===== config.mk =====
export PLATFORM = ihp-sg13g2
export DESIGN_NAME = imem_loader
export DESIGN_NICKNAME = d
export VERILOG_FILES = /design/src/rtl/imem_loader.sv
export SDC_FILE = /design/constraint.sdc
export NUM_CORES = 1
export LEC_CHECK = 0
export BUFFER_PORTS_ARGS = -buffer_cell sg13g2_buf_2
export CORE_MARGIN = 35
export CORE_UTILIZATION = 40
export DETAILED_ROUTE_END_ITERATION = 12
export PLACE_DENSITY = 0.59
export SKIP_LAST_GASP = 1
export SLEW_MARGIN = 20
export SYNTH_ARGS = -nofsm -noshare
export SYNTH_HDL_FRONTEND = slang
export SYNTH_SLANG_ARGS = --single-unit

===== constraint.sdc =====
create_clock -name clk -period 1.2 [get_ports clk]
set_input_delay 0.06 -clock clk [delete_from_list [all_inputs] [get_ports clk]]
set_output_delay 0.06 -clock clk [all_outputs]
set_load 0.03 [all_outputs]

===== src/rtl/imem_loader.sv =====
// Boot-time IMEM writer: assembles little-endian words from a byte stream and
// writes them at consecutive addresses, holding the core in reset until done.
module imem_loader #(
    parameter int ADDR_W = 8,
    parameter int DEPTH  = 256
) (
    input  logic              clk,
    input  logic              rst,
    input  logic [7:0]        in_data,
    input  logic              in_valid,
    output logic              in_ready,
    input  logic              reload,
    output logic              imem_we,
    output logic [ADDR_W-1:0] imem_addr,
    output logic [31:0]       imem_wdata,
    output logic              core_hold,
    output logic              done,
    output logic              err
);

    typedef enum logic [2:0] {CNT_LO, CNT_HI, DATA, FLUSH, RUN} state_t;

    state_t      state, state_d;
    logic [15:0] count;
    logic [1:0]  byte_idx;
    logic [16:0] word_idx;
    logic [23:0] asm_q;
    logic        xfer;
    logic        word_done;
    logic        last_word;
    logic        in_range;

    assign xfer      = in_valid && in_ready;
    assign last_word = (word_idx == ({1'b0, count} - 17'd1));
    assign in_range  = (word_idx < 17'(DEPTH));

    // NOTE: every output of this block gets a default first so no latch is inferred.
    always_comb begin
        state_d   = state;
        in_ready  = 1'b0;
        word_done = 1'b0;
        case (state)
            CNT_LO: begin
                in_ready = 1'b1;
                if (xfer) state_d = CNT_HI;
            end
            CNT_HI: begin
                in_ready = 1'b1;
                if (xfer) state_d = ({in_data, count[7:0]} == 16'd0) ? RUN : DATA;
            end
            DATA: begin
                in_ready = 1'b1;
                if (xfer && byte_idx == 2'd3) begin
                    word_done = 1'b1;
                    if (last_word) state_d = FLUSH;
                end
            end
            FLUSH:   state_d = RUN;
            default: state_d = state;
        endcase
        // reload wins over any byte accepted in the same cycle
        if (reload) state_d = CNT_LO;
    end

    // NOTE: sequential state uses non-blocking assignments so all flops update together.
    always_ff @(posedge clk or negedge rst) begin
        if (!rst) begin
            state      <= CNT_LO;
            count      <= '0;
            byte_idx   <= '0;
            word_idx   <= '0;
            asm_q      <= '0;
            imem_we    <= 1'b0;
            imem_addr  <= '0;
            imem_wdata <= '0;
            core_hold  <= 1'b1;
            done       <= 1'b0;
            err        <= 1'b0;
        end else begin
            state     <= state_d;
            core_hold <= (state_d != RUN);
            done      <= (state_d == RUN);
            imem_we   <= 1'b0;
            if (reload) begin
                count    <= '0;
                byte_idx <= '0;
                word_idx <= '0;
                asm_q    <= '0;
                err      <= 1'b0;
            end else if (xfer) begin
                case (state)
                    CNT_LO: count[7:0] <= in_data;
                    CNT_HI: begin
                        count[15:8] <= in_data;
                        byte_idx    <= '0;
                        word_idx    <= '0;
                    end
                    DATA: begin
                        byte_idx <= byte_idx + 2'd1;
                        // shift in from the top; after three bytes asm_q = {b2, b1, b0}
                        asm_q    <= {in_data, asm_q[23:8]};
                        if (word_done) begin
                            word_idx <= word_idx + 17'd1;
                            if (in_range) begin
                                imem_we    <= 1'b1;
                                imem_addr  <= word_idx[ADDR_W-1:0];
                                imem_wdata <= {in_data, asm_q};
                            end else begin
                                err <= 1'b1;
                            end
                        end
                    end
                    default: ;
                endcase
            end
        end
    end

endmodule


* After elaboration in Yosys (flattened, before gate mapping)
Cells that the tools add are included.
** Storage, ports and cells
- Flip-flop bits (word level) :: 106
- Input port bits :: 12
- Logic and storage cells :: 78
** Operators by class
- $add $sub $neg :: 3
- Magnitude comparators :: 1
- Equality and inequality tests :: 9
- Muxes and demuxes :: 34
- Bitwise operators :: 1
- Reductions and logical operators :: 18
** Operators with widths (count)
- 2-to-1 mux 24 bit :: 3
- 2-to-1 mux 17 bit :: 3
- one-hot mux 17 bit (2 select lines) :: 1
- 2-to-1 mux 16 bit :: 2
- 2-to-1 mux 3 bit :: 6
- adder 17 x 1 -> 17 bit, second input constant :: 1
- equality test 17 bit :: 1
- < comparator 17 x 9 -> 1 bit, second input constant :: 1
- subtractor 16 x 1 -> 17 bit, second input constant :: 1
- zero test 16 bit :: 1
- 2-to-1 mux 8 bit :: 2
- 2-to-1 mux 1 bit :: 13
- one-hot mux 3 bit (4 select lines) :: 1
- nonzero test 2 bit :: 5
- AND reduction 2 bit :: 4
- equality test 3 x 2 -> 1 bit, second input constant :: 2
- != test 3 bit, second input constant :: 2
- AND reduction 5 bit :: 1
- 2-to-1 mux 2 bit :: 2
- one-hot mux 2 bit (2 select lines) :: 1
- AND reduction 4 bit :: 1
- equality test 3 x 1 -> 1 bit, second input constant :: 1
- equality test 3 bit, second input constant :: 1
- zero test 3 bit :: 1
- 8 further kinds :: 9

* Logic depth before layout (Yosys ltp)
Gate-level depths: netlist of run 1.
- Depth in word-level cells :: 11
- Mapped depth :: 10
- Gate-level depth less buffers :: 6

* Least setup slack after synthesis of run 1
No wires, ideal clock.
- Path type :: register to register
- Start :: reg word_idx[3]
- End :: reg word_idx[16]
- Arrival :: 1180 ps
- Data required time :: 1081 ps
- Slack :: -99 ps
- Stages on the path, launching flop included :: 9
- Buffers on the path :: 2
- Cell sequence :: dfrbpq_1 buf_8 nand4_1 nor4_2 nand4_1 buf_4 nor3_2 o21ai_1 a21o_1
** Between the ends
- Word-level cells in the longest chain between the ends :: 5
** Ends and longest elaborated chain
- start: declaration :: line 26 : logic [16:0] word_idx;
- start signal: assignment :: line 103 : word_idx <= word_idx + 17'd1;
- adder 17 x 1 -> 17 bit :: line 103
- 2-to-1 mux 17 bit :: line 102 : if (word_done) begin
- one-hot mux 17 bit (2 select lines) :: line 91 : case (state)
- 2-to-1 mux 17 bit :: line 90 : end else if (xfer) begin
- 2-to-1 mux 17 bit :: line 84 : if (reload) begin
No other way between the ends. The select of a mux whose other input is x is not followed.
A chain may end at the register's enable or synchronous reset.

* Final worst setup path of run 1
- Start :: reg count[5]
- End :: reg state[0]
** Between the ends
- Word-level cells in the longest chain between the ends :: 6
** Ends and longest elaborated chain
- start: declaration :: line 24 : logic [15:0] count;
- start signal: assignment :: line 92 : CNT_LO: count[7:0] <= in_data;
- subtractor 16 x 1 -> 17 bit :: line 34 : assign last_word = (word_idx == ({1'b0, count} - 17'd1));
- equality test 17 bit :: line 34
- 2-to-1 mux 3 bit :: line 55 : if (last_word) state_d = FLUSH;
- 2-to-1 mux 3 bit :: line 53 : if (xfer && byte_idx == 2'd3) begin
- one-hot mux 3 bit (4 select lines) :: line 42 : case (state)
- 2-to-1 mux 3 bit :: line 62 : if (reload) state_d = CNT_LO;
- net state_d[0] :: line 23 : state_t state, state_d;
- end signal: assignment :: line 80 : state <= state_d;
- end: declaration :: line 23
The timed path passes the listed nets, and every way through them passes these cells.

==> flow_summary.toml, run 1 <==
[critical_path]
crit_required_ns = 1.39
reg2regPathDepth = 7
criticalPathCategory = "reg -> reg"
cp-end-kind = "flip-flop"
worstPathMaxFanout = 3
r2r_start = "count[5]$_DFFE_PN0P_"
start_kind = "flip-flop"
cp.arrival_ns = 1.48
r2r-end = "state[0]$_DFF_PN0_"
r2r_slack_ns = -0.1

[die]
die_w_um = 224
taps = 0
fp-row-count = 39
die_height_um = 224
dieArea_um2 = 50100
core-area_um2 = 22600
start_util_pct = 41.9
io_pins = 57

[yosys]
syn_nets = 531
synth-warning-count = 1
synth.distinct_cells = 33
ys_ff_latch = 106
synth_ff_type = "dfrbpq_1"
syn_area_um2 = 9480
yosysSeqAreaShare_pct = 54.8
syn_area_per_cell_um2 = 18.3
syn_inst = 519

[clocking]
cts_buffers = 17
tritoncts = "built"
cts_sinks = 106
clk_latency_ns = 0.30
clockBufferDepth = 2
cts_max_level = 4
cts_root_buf = "buf_8"
path_clk_slew_ns = 0.03

[place]
place_congestion = 0.519
portBuffers = 56
hpwl_um = 15000
dpl.cell_count = 660
place_area_um2 = 10500

[sta]
worstMarginPinSlew_ns = 0.238
drv_slew = 0
final_hold_viol_count = 0
holdWs_ns = 0.0637
setup_viol_count_final = 14
layout_setup_ws_ns = -0.0978
tns_ns = -0.516
fmax_mhz = 771
finalCritPeriodShare_pct = 108
rsz0062_at_grt = "yes"
drv_fanout = 1
max-slew-margin-rel_pct = 90.5
min_period_ns = 1.30
skew_ns = 0.00786

[detailed_routing]
drtPass1Iterations = 5
routedWlPerCell_um = 27.1
metal3_length_um = 8990
drt-vias-per-instance = 6.01
drt_iter0_drc = 181
wl_um = 19000
wl_metal4_um = 510
drc = 0
drtAntennaViolNets = 0
wl_metal2_um = 9470
vias = 4200

[cells_and_area]
stdcell_count = 699
diodes = 0
fillers = 1263
layout_common_cells = "buf_1 (101), dfrbpq_1 (100), nand2_1 (95)"
area_growth_pct = 24.0
fin_nets = 707
stdcell_area_um2 = 11800
drive_above_1_share_pct = 20.3
layout_commonest_cell = "buf_1"
post-route-util_pct = 51.9

[hold_path]
hold_depth = 4
hp-class = "in -> reg"
worstHoldEndpoint = "count[7]$_DFFE_PN0P_"
holdCritStartpoint = "in_data[7]"

[run_status]
violations = "fanout limit, setup timing"
status = "finished with violations"

[global_routing]
track_usage_pct = 5.04
antenna_found_initial = 0
grt-ovfl-total = 0
grt_max_degree = 17
grt_first_pass_wirelength_um = 29400
grt_pass1_vias = 4428

[power]
clockPowerShare_pct = 36.0
swShare_pct = 15.6
p_sw_mw = 1.31
power.density_nw_per_um2 = 713
ir_worst_vdd_mv = 18.2
p_int_mw = 7.07
leakage_nw = 758
p_seq_share_pct = 57.9
pwr-share-comb_pct = 6.1

[job]
cap_violations = 0
-- routing by layer --
| metal | up-vias | share of wire [%] | global-route usage [%] |
|---|---|---|---|
| Metal5 | - | 0 | 0 |
| Metal4 | 0 | 2.7 | 0 |
| Metal3 | 83 | 47 | 8.67 |
| Metal2 | 1906 | 50 | 11.8 |
| Metal1 | 2211 | - | - |
-- synth_stat cells (8+ instances only) --
master,count,area (um2)
dfrbpq_1,106,5190
nand2_1,95,689
a21oi_1,52,472
mux2_1,43,780
o21ai_1,35,318
nor2_1,25,181
buf_1,15,109
buf_8,11,259
inv_1,11,59.9
nand3_1,11,99.8
and2_1,10,90.7
nand4_1,10,109
nor2b_1,10,90.7
nor4_1,10,109
xnor2_1,10,145
buf_4,8,116
nor3_1,8,72.6
or2_1,8,72.6
-- power groups by stage --
stage	registers, mW	logic (mW)	clock network, mW
floorplan	4.90	0.250	0
global route	4.85	0.561	3.21
finish	4.85	0.510	3.02
detailed placement	4.90	0.449	0
CTS	4.85	0.461	3.08
global placement	4.90	0.440	0
-- worst max-delay path: stages (launching register included) --
cell,delay [ns]
dfrbpq_1,0.18
nor4_2,0.22
buf_2,0.14
nand3_1,0.15
xnor2_1,0.13
a221oi_1,0.19
or3_1,0.13
o21ai_1,0.05
-- state kept, by name, summed over array words and instances, names as in the netlist --
signal and cells:
asm_q 24, byte_idx 2, core_hold 1, count 16, done 1, err 1, imem_addr 8, imem_wdata 32
imem_we 1, state 3, word_idx 17
-- area by class of cell --
cell class              count  area [um2]  area share, %
flip-flops and latches    106        5200           44.3
repair buffers            197        1930           16.4
clock buffers              17         749           6.37
multi-input cells         362        3780           32.1
clock inverters             6        32.7          0.278
inverters                  11        59.9          0.509
-- logic make-up (layout without fill, tap and decap cells) --
group | count (synthesis) | after routing | share of synthesized area, %
and+or+nand+nor | 213 | 213 | 19.4
DFF | 106 | 106 | 54.8
AOI/OAI and AO/OA | 93 | 93 | 9.17
buffers and inverters | 51 | 231 | 6.32
muxes | 44 | 44 | 8.44
xor gates and xnor gates | 12 | 12 | 1.84
-- worst max path at each step --
| stage | cells past startpoint | slack [ns] | endpoint | start |
|---|---|---|---|---|
| CTS | 7 | -0.11 | state[0]$_DFF_PN0_ | count[5]$_DFFE_PN0P_ |
| floorplan | 8 | -0.05 | word_idx[16]$_DFFE_PN0P_ | word_idx[1]$_DFFE_PN0P_ |
| global route | 7 | -0.22 | state[0]$_DFF_PN0_ | count[2]$_DFFE_PN0P_ |
| detailed placement | 7 | -0.14 | state[0]$_DFF_PN0_ | count[8]$_DFFE_PN0P_ |
| global placement | 6 | -0.12 | state[0]$_DFF_PN0_ | count[8]$_DFFE_PN0P_ |
| finish | 7 | -0.1 | state[0]$_DFF_PN0_ | count[5]$_DFFE_PN0P_ |
-- what timing repair did --
| action | 4_1_cts | 5_1_grt |
|---|---|---|
| pin swaps | 12 | 24 |
| setup buffers | 4 | 11 |
| hold buffers | 2 | 0 |
| endpoints found under the setup margin | 46 | 73 |
| hold endpoints to repair | 6 | 0 |
| resized for setup | 7 | 40 |
-- through the flow --
stage	setup WS, ns	power [mW]
finish	-0.0978	8.38
global route	-0.222	8.63
CTS	-0.114	8.39
detailed placement	-0.140	5.35
global placement	-0.116	5.34
floorplan	-0.0523	5.15
Note: power is estimated with default switching activity, not from simulation.
==> inputs of run 2 (changes only) <==
CORE_UTILIZATION = 50   (was 40)
PLACE_DENSITY = 0.72   (was 0.59)
==> run 2 against run 1 <==
  * Total power is 14% lower
  * Via count up 1.8%
  * The run still ends with fanout limit, setup timing unresolved
  * Critical path type unchanged
  * Non-clock buffer count is 1 lower
  * Highest routed layer unchanged
  * Routed wire length up 0.93%
  * Clock skew decreased by 0.0015 ns
  * Critical endpoint unchanged
  * Count of clock-buffer cells in the layout is the same
==> flow_summary.toml, run 2 (same netlist as run 1, synthesis figures left out) <==
[run_status]
status = "finished with violations"
violations = "fanout limit, setup timing"

[sta]
max-slew-margin-rel_pct = 88.7
worstMarginPinSlew_ns = 0.284
min_period_ns = 1.33
final_hold_viol_count = 0
drv_slew = 0
setup_viol_count_final = 39
finalCritPeriodShare_pct = 111
layout_setup_ws_ns = -0.135
rsz0062_at_grt = "yes"
drv_fanout = 1
fmax_mhz = 749
skew_ns = 0.00632

[clocking]
cts_root_buf = "buf_4"
tritoncts = "built"
cts_max_level = 4
clk_latency_ns = 0.34
cts_sinks = 106
path_clk_slew_ns = 0.04
clockBufferDepth = 2
cts_buffers = 17

[die]
start_util_pct = 52.2
io_pins = 57
fp-row-count = 35
die_w_um = 208
taps = 0
die_height_um = 208
dieArea_um2 = 43100
core-area_um2 = 18200

[cells_and_area]
fillers = 915
layout_commonest_cell = "buf_1"
reg_top3 = "imem_wdata (32), asm_q (24), word_idx (17)"
fin_nets = 706
diodes = 0
regArea_um2 = 5210
largest_reg_flops = 32
stdcell_count = 698
layout_common_cells = "buf_1 (99), dfrbpq_1 (96), nand2_1 (95)"
stdcell_area_um2 = 11400
area_growth_pct = 19.9
drive_above_1_share_pct = 20.9
multi_input_area_um2 = 3780
top_register = "imem_wdata"

[critical_path]
crit_required_ns = 1.40
r2r_slack_ns = -0.13
worstPathMaxFanout = 4
start_kind = "flip-flop"
criticalPathCategory = "reg -> reg"
cp-end-kind = "flip-flop"
cp.arrival_ns = 1.54

[place]
hpwl_um = 14900
place_congestion = 0.528
dpl.cell_count = 653
place_area_um2 = 10500
portBuffers = 56
place_ws_ns = -0.156

[global_routing]
grt_pass1_vias = 4291
antenna_found_initial = 0
track_usage_pct = 5.92
grt_max_degree = 17
grt_first_pass_wirelength_um = 29200
grt-ovfl-total = 0

[power]
ir_worst_vdd_mv = 12.3
leakage_nw = 495
power.density_nw_per_um2 = 635

[detailed_routing]
drt_iter0_drc = 230
drtAntennaViolNets = 0
routedWlPerCell_um = 27.4
drc = 0
drtPass1Iterations = 4
wl_um = 19100
drt-vias-per-instance = 6.13
vias = 4276

[hold_path]
hp-class = "in -> reg"

[job]
cap_violations = 0
==> run 2: timing repair <==
item                       CTS  global route
cloned                       0             0
resized for setup           11            31
setup endpoints to repair   42            77
setup buffers               15             8
hold buffers                 3             0
hold endpoints to repair    11             0
pin swaps                   15            12
==> run 2: cell type report <==
| type | count | area share (%) |
|---|---|---|
| clock buffer | 17 | 3.45 |
| inverter | 11 | 0.527 |
| multi-input combinational | 362 | 33.3 |
| clock inverter | 6 | 0.287 |
| sequential | 106 | 45.9 |
| timing repair buffer | 196 | 16.6 |
==> run 2: final timing paths <==
check	start	to	cells past startpoint
max reg2reg	count[8]$_DFFE_PN0P_	state[0]$_DFF_PN0_	7
max	count[8]$_DFFE_PN0P_	state[0]$_DFF_PN0_	7
min reg2reg	asm_q[2]$_DFFE_PN0P_	asm_q[2]$_DFFE_PN0P_	2
min in group asynchronous	rst	imem_wdata[22]$_DFFE_PN0P_	2
min	in_data[7]	count[7]$_DFFE_PN0P_	4
max in group asynchronous	rst	count[0]$_DFFE_PN0P_	4
==> run 2: critical path, cell delays in order (launching register included) <==
cell and delay, ns:
dfrbpq_2 0.19, nor4_2 0.19, buf_1 0.12, nand4_1 0.10, mux2_1 0.16, nor4_2 0.12
nand4_1 0.17, o21ai_1 0.14
==> run 2: through the flow <==
step                      power [mW]  util [%]  TNS [ns]  hold slack (ns)
after global routing            7.45      62.6     -3.89          0.00277
final                           7.22      62.6    -0.613           0.0169
after global placement          5.32      57.7    -0.165            0.277
after floorplan                 5.15         -   -0.0994            0.157
after CTS                       7.23      61.2    -0.235          0.00426
after detailed placement        5.34      57.7    -0.562            0.279
==> run 2: metal layers <==
| metal | vias up | track usage (%) | routed length [um] |
|---|---|---|---|
| Metal5 | - | 0 | 0 |
| Metal4 | 0 | 0.0510 | 456 |
| Metal3 | 84 | 9.55 | 8620 |
| Metal2 | 1979 | 14.6 | 10100 |
| Metal1 | 2213 | - | - |
==> run 2: power breakdown <==
part | total [mW] | switching, mW | internal [mW]
registers | 4.85 | 0.0224 | 4.83
logic | 0.499 | 0.289 | 0.209
clock network | 1.87 | 0.846 | 1.02
total | 7.22 | 1.16 | 6.06
==> inputs of run 3 (changes only) <==
SETUP_SLACK_MARGIN = 0.2   (was not set)
==> run 3 against run 2 <==
  * The run still ends with fanout limit, setup timing unresolved
  * Sequential power barely moved
  * Final area up 5.7%
  * Cell count increased by 0.72%
  * Sequential share of layout area down 2.5 points
  * Clock power hardly changed
  * Flip-flop and latch count did not move
  * Routed wire length is 3.0% higher
  * Worst setup slack improved by 0.093 ns
  * Combinational power up 7.8%
  * Critical endpoint unchanged
  * Largest cell class unchanged
==> flow_summary.toml, run 3 (same netlist as run 1, synthesis figures left out) <==
[cells_and_area]
layout_common_cells = "dfrbpq_1 (97), buf_1 (87), buf_2 (79)"
regArea_um2 = 5210
reg_top3 = "imem_wdata (32), asm_q (24), word_idx (17)"
stdcell_count = 703
stdcell_area_um2 = 12000
top_register = "imem_wdata"
multi_input_area_um2 = 4020
fin_nets = 711
fillers = 837
largest_reg_flops = 32
drive_above_1_share_pct = 30.6
diodes = 0
post-route-util_pct = 66.2
area_growth_pct = 26.8
layout_commonest_cell = "dfrbpq_1"

[critical_path]
cp.arrival_ns = 1.45
reg2regPathDepth = 7
criticalPathCategory = "reg -> reg"
cp_slowest_stage_delay_ns = 0.21
r2r-end = "state[0]$_DFF_PN0_"
crit_required_ns = 1.41
cp_num_buf_inv = 1
cp-end-kind = "flip-flop"
worstPathMaxFanout = 4
crit_path_top_delay_cell = "nor4_2"
r2r_start = "count[8]$_DFFE_PN0P_"
path_cells = "nor4_2 -> buf_1 -> nand3_1 -> xnor2_1 -> a221oi_1 -> or3_1 -> o21ai_1"
crit_family = "simple AND/OR/NAND/NOR gates"
r2r_slack_ns = -0.04
start_kind = "flip-flop"

[detailed_routing]
drtAntennaViolNets = 0
metal3_length_um = 8600
vias = 4319
drtPass1Iterations = 4
drt_iter0_drc = 202
wl_metal4_um = 676
wl_metal2_um = 10400
wl_um = 19700
routedWlPerCell_um = 28.1
drt-vias-per-instance = 6.14
drc = 0

[clocking]
tritoncts = "built"
cts_max_level = 4
clockBufferDepth = 2
clk_latency_ns = 0.33
cts_root_buf = "buf_4"
cts_buffers = 17
path_clk_slew_ns = 0.04
cts_sinks = 106

[hold_path]
worstHoldEndpoint = "state[2]$_DFF_PN0_"
hold_depth = 3
hp-class = "in -> reg"
holdCritStartpoint = "reload"

[die]
die_w_um = 208
die_height_um = 208
fp-row-count = 35
dieArea_um2 = 43100
core-area_um2 = 18200
start_util_pct = 52.2
io_pins = 57
taps = 0

[sta]
layout_setup_ws_ns = -0.0417
max-slew-margin-rel_pct = 90.5
fmax_mhz = 805
finalCritPeriodShare_pct = 103
skew_ns = 0.00496
final_hold_viol_count = 0
worstMarginPinSlew_ns = 0.238
holdWs_ns = 0.0278
setup_viol_count_final = 3
min_period_ns = 1.24
drv_slew = 0
rsz0062_at_grt = "yes"
drv_fanout = 1

[place]
hpwl_um = 14800
place_congestion = 0.535
portBuffers = 56
place_ws_ns = -0.0699
dpl.cell_count = 645
place_area_um2 = 10400

[global_routing]
track_usage_pct = 5.80
antenna_found_initial = 0
grt_max_degree = 17
grt_first_pass_wirelength_um = 29000
grt-ovfl-total = 0
grt_pass1_vias = 4290

[power]
power.density_nw_per_um2 = 604
leakage_nw = 479
ir_worst_vdd_mv = 7.48

[job]
cap_violations = 0

[run_status]
violations = "fanout limit, setup timing"
status = "finished with violations"
## run 3: stage by stage
stage / setup TNS, ns / power (mW)
2_1_floorplan: -0.0883 / 5.16
3_3_place_gp: -1.16 / 5.31
3_5_place_dp: -1.04 / 5.33
4_1_cts: -0.0461 / 7.22
5_1_grt: -1.28 / 7.46
6_report: -0.0518 / 7.26
## run 3: worst reg2reg max path: stages, from the launching register on
cell	delay (ns)
dfrbpq_1	0.19
nor4_2	0.21
buf_1	0.11
nand3_1	0.15
xnor2_1	0.12
a221oi_1	0.09
or3_1	0.16
o21ai_1	0.07
## run 3: timing repair
| action | in CTS | in global routing |
|---|---|---|
| endpoints found under the hold margin | 24 | 0 |
| gates resized for setup | 44 | 92 |
| pin swaps | 21 | 35 |
| hold buffers | 6 | 0 |
| setup endpoints to repair | 88 | 100 |
| setup buffers | 16 | 13 |
## run 3: worst max-delay path by stage
stage | start | to | slack, ns | depth (start not counted)
2_1_floorplan | word_idx[1]$_DFFE_PN0P_ | word_idx[14]$_DFFE_PN0P_ | -0.05 | 8
3_3_place_gp | word_idx[13]$_DFFE_PN0P_ | imem_wdata[26]$_DFFE_PN0P_ | -0.06 | 6
3_5_place_dp | count[8]$_DFFE_PN0P_ | state[0]$_DFF_PN0_ | -0.07 | 6
4_1_cts | count[5]$_DFFE_PN0P_ | state[0]$_DFF_PN0_ | -0.03 | 7
5_1_grt | count[8]$_DFFE_PN0P_ | state[0]$_DFF_PN0_ | -0.12 | 6
6_report | count[8]$_DFFE_PN0P_ | state[0]$_DFF_PN0_ | -0.04 | 7
## run 3: routing by layer
layer	part of all wire, %	track usage, %
Metal2	53	14.1
Metal3	44	9.47
Metal4	3.4	0.122
Metal5	0	0
## run 3: layout make-up
type / count / area share, %
Clock buffer: 17 / 3.26
Clock inverter: 6 / 0.272
Inverter: 11 / 0.498
Multi-Input combinational cell: 362 / 33.5
Sequential cell: 106 / 43.4
Timing Repair Buffer: 201 / 19.1
## run 3: power breakdown
group,internal [mW],switching [mW]
registers,4.83,0.0238
logic,0.237,0.301
clock network,1.02,0.850
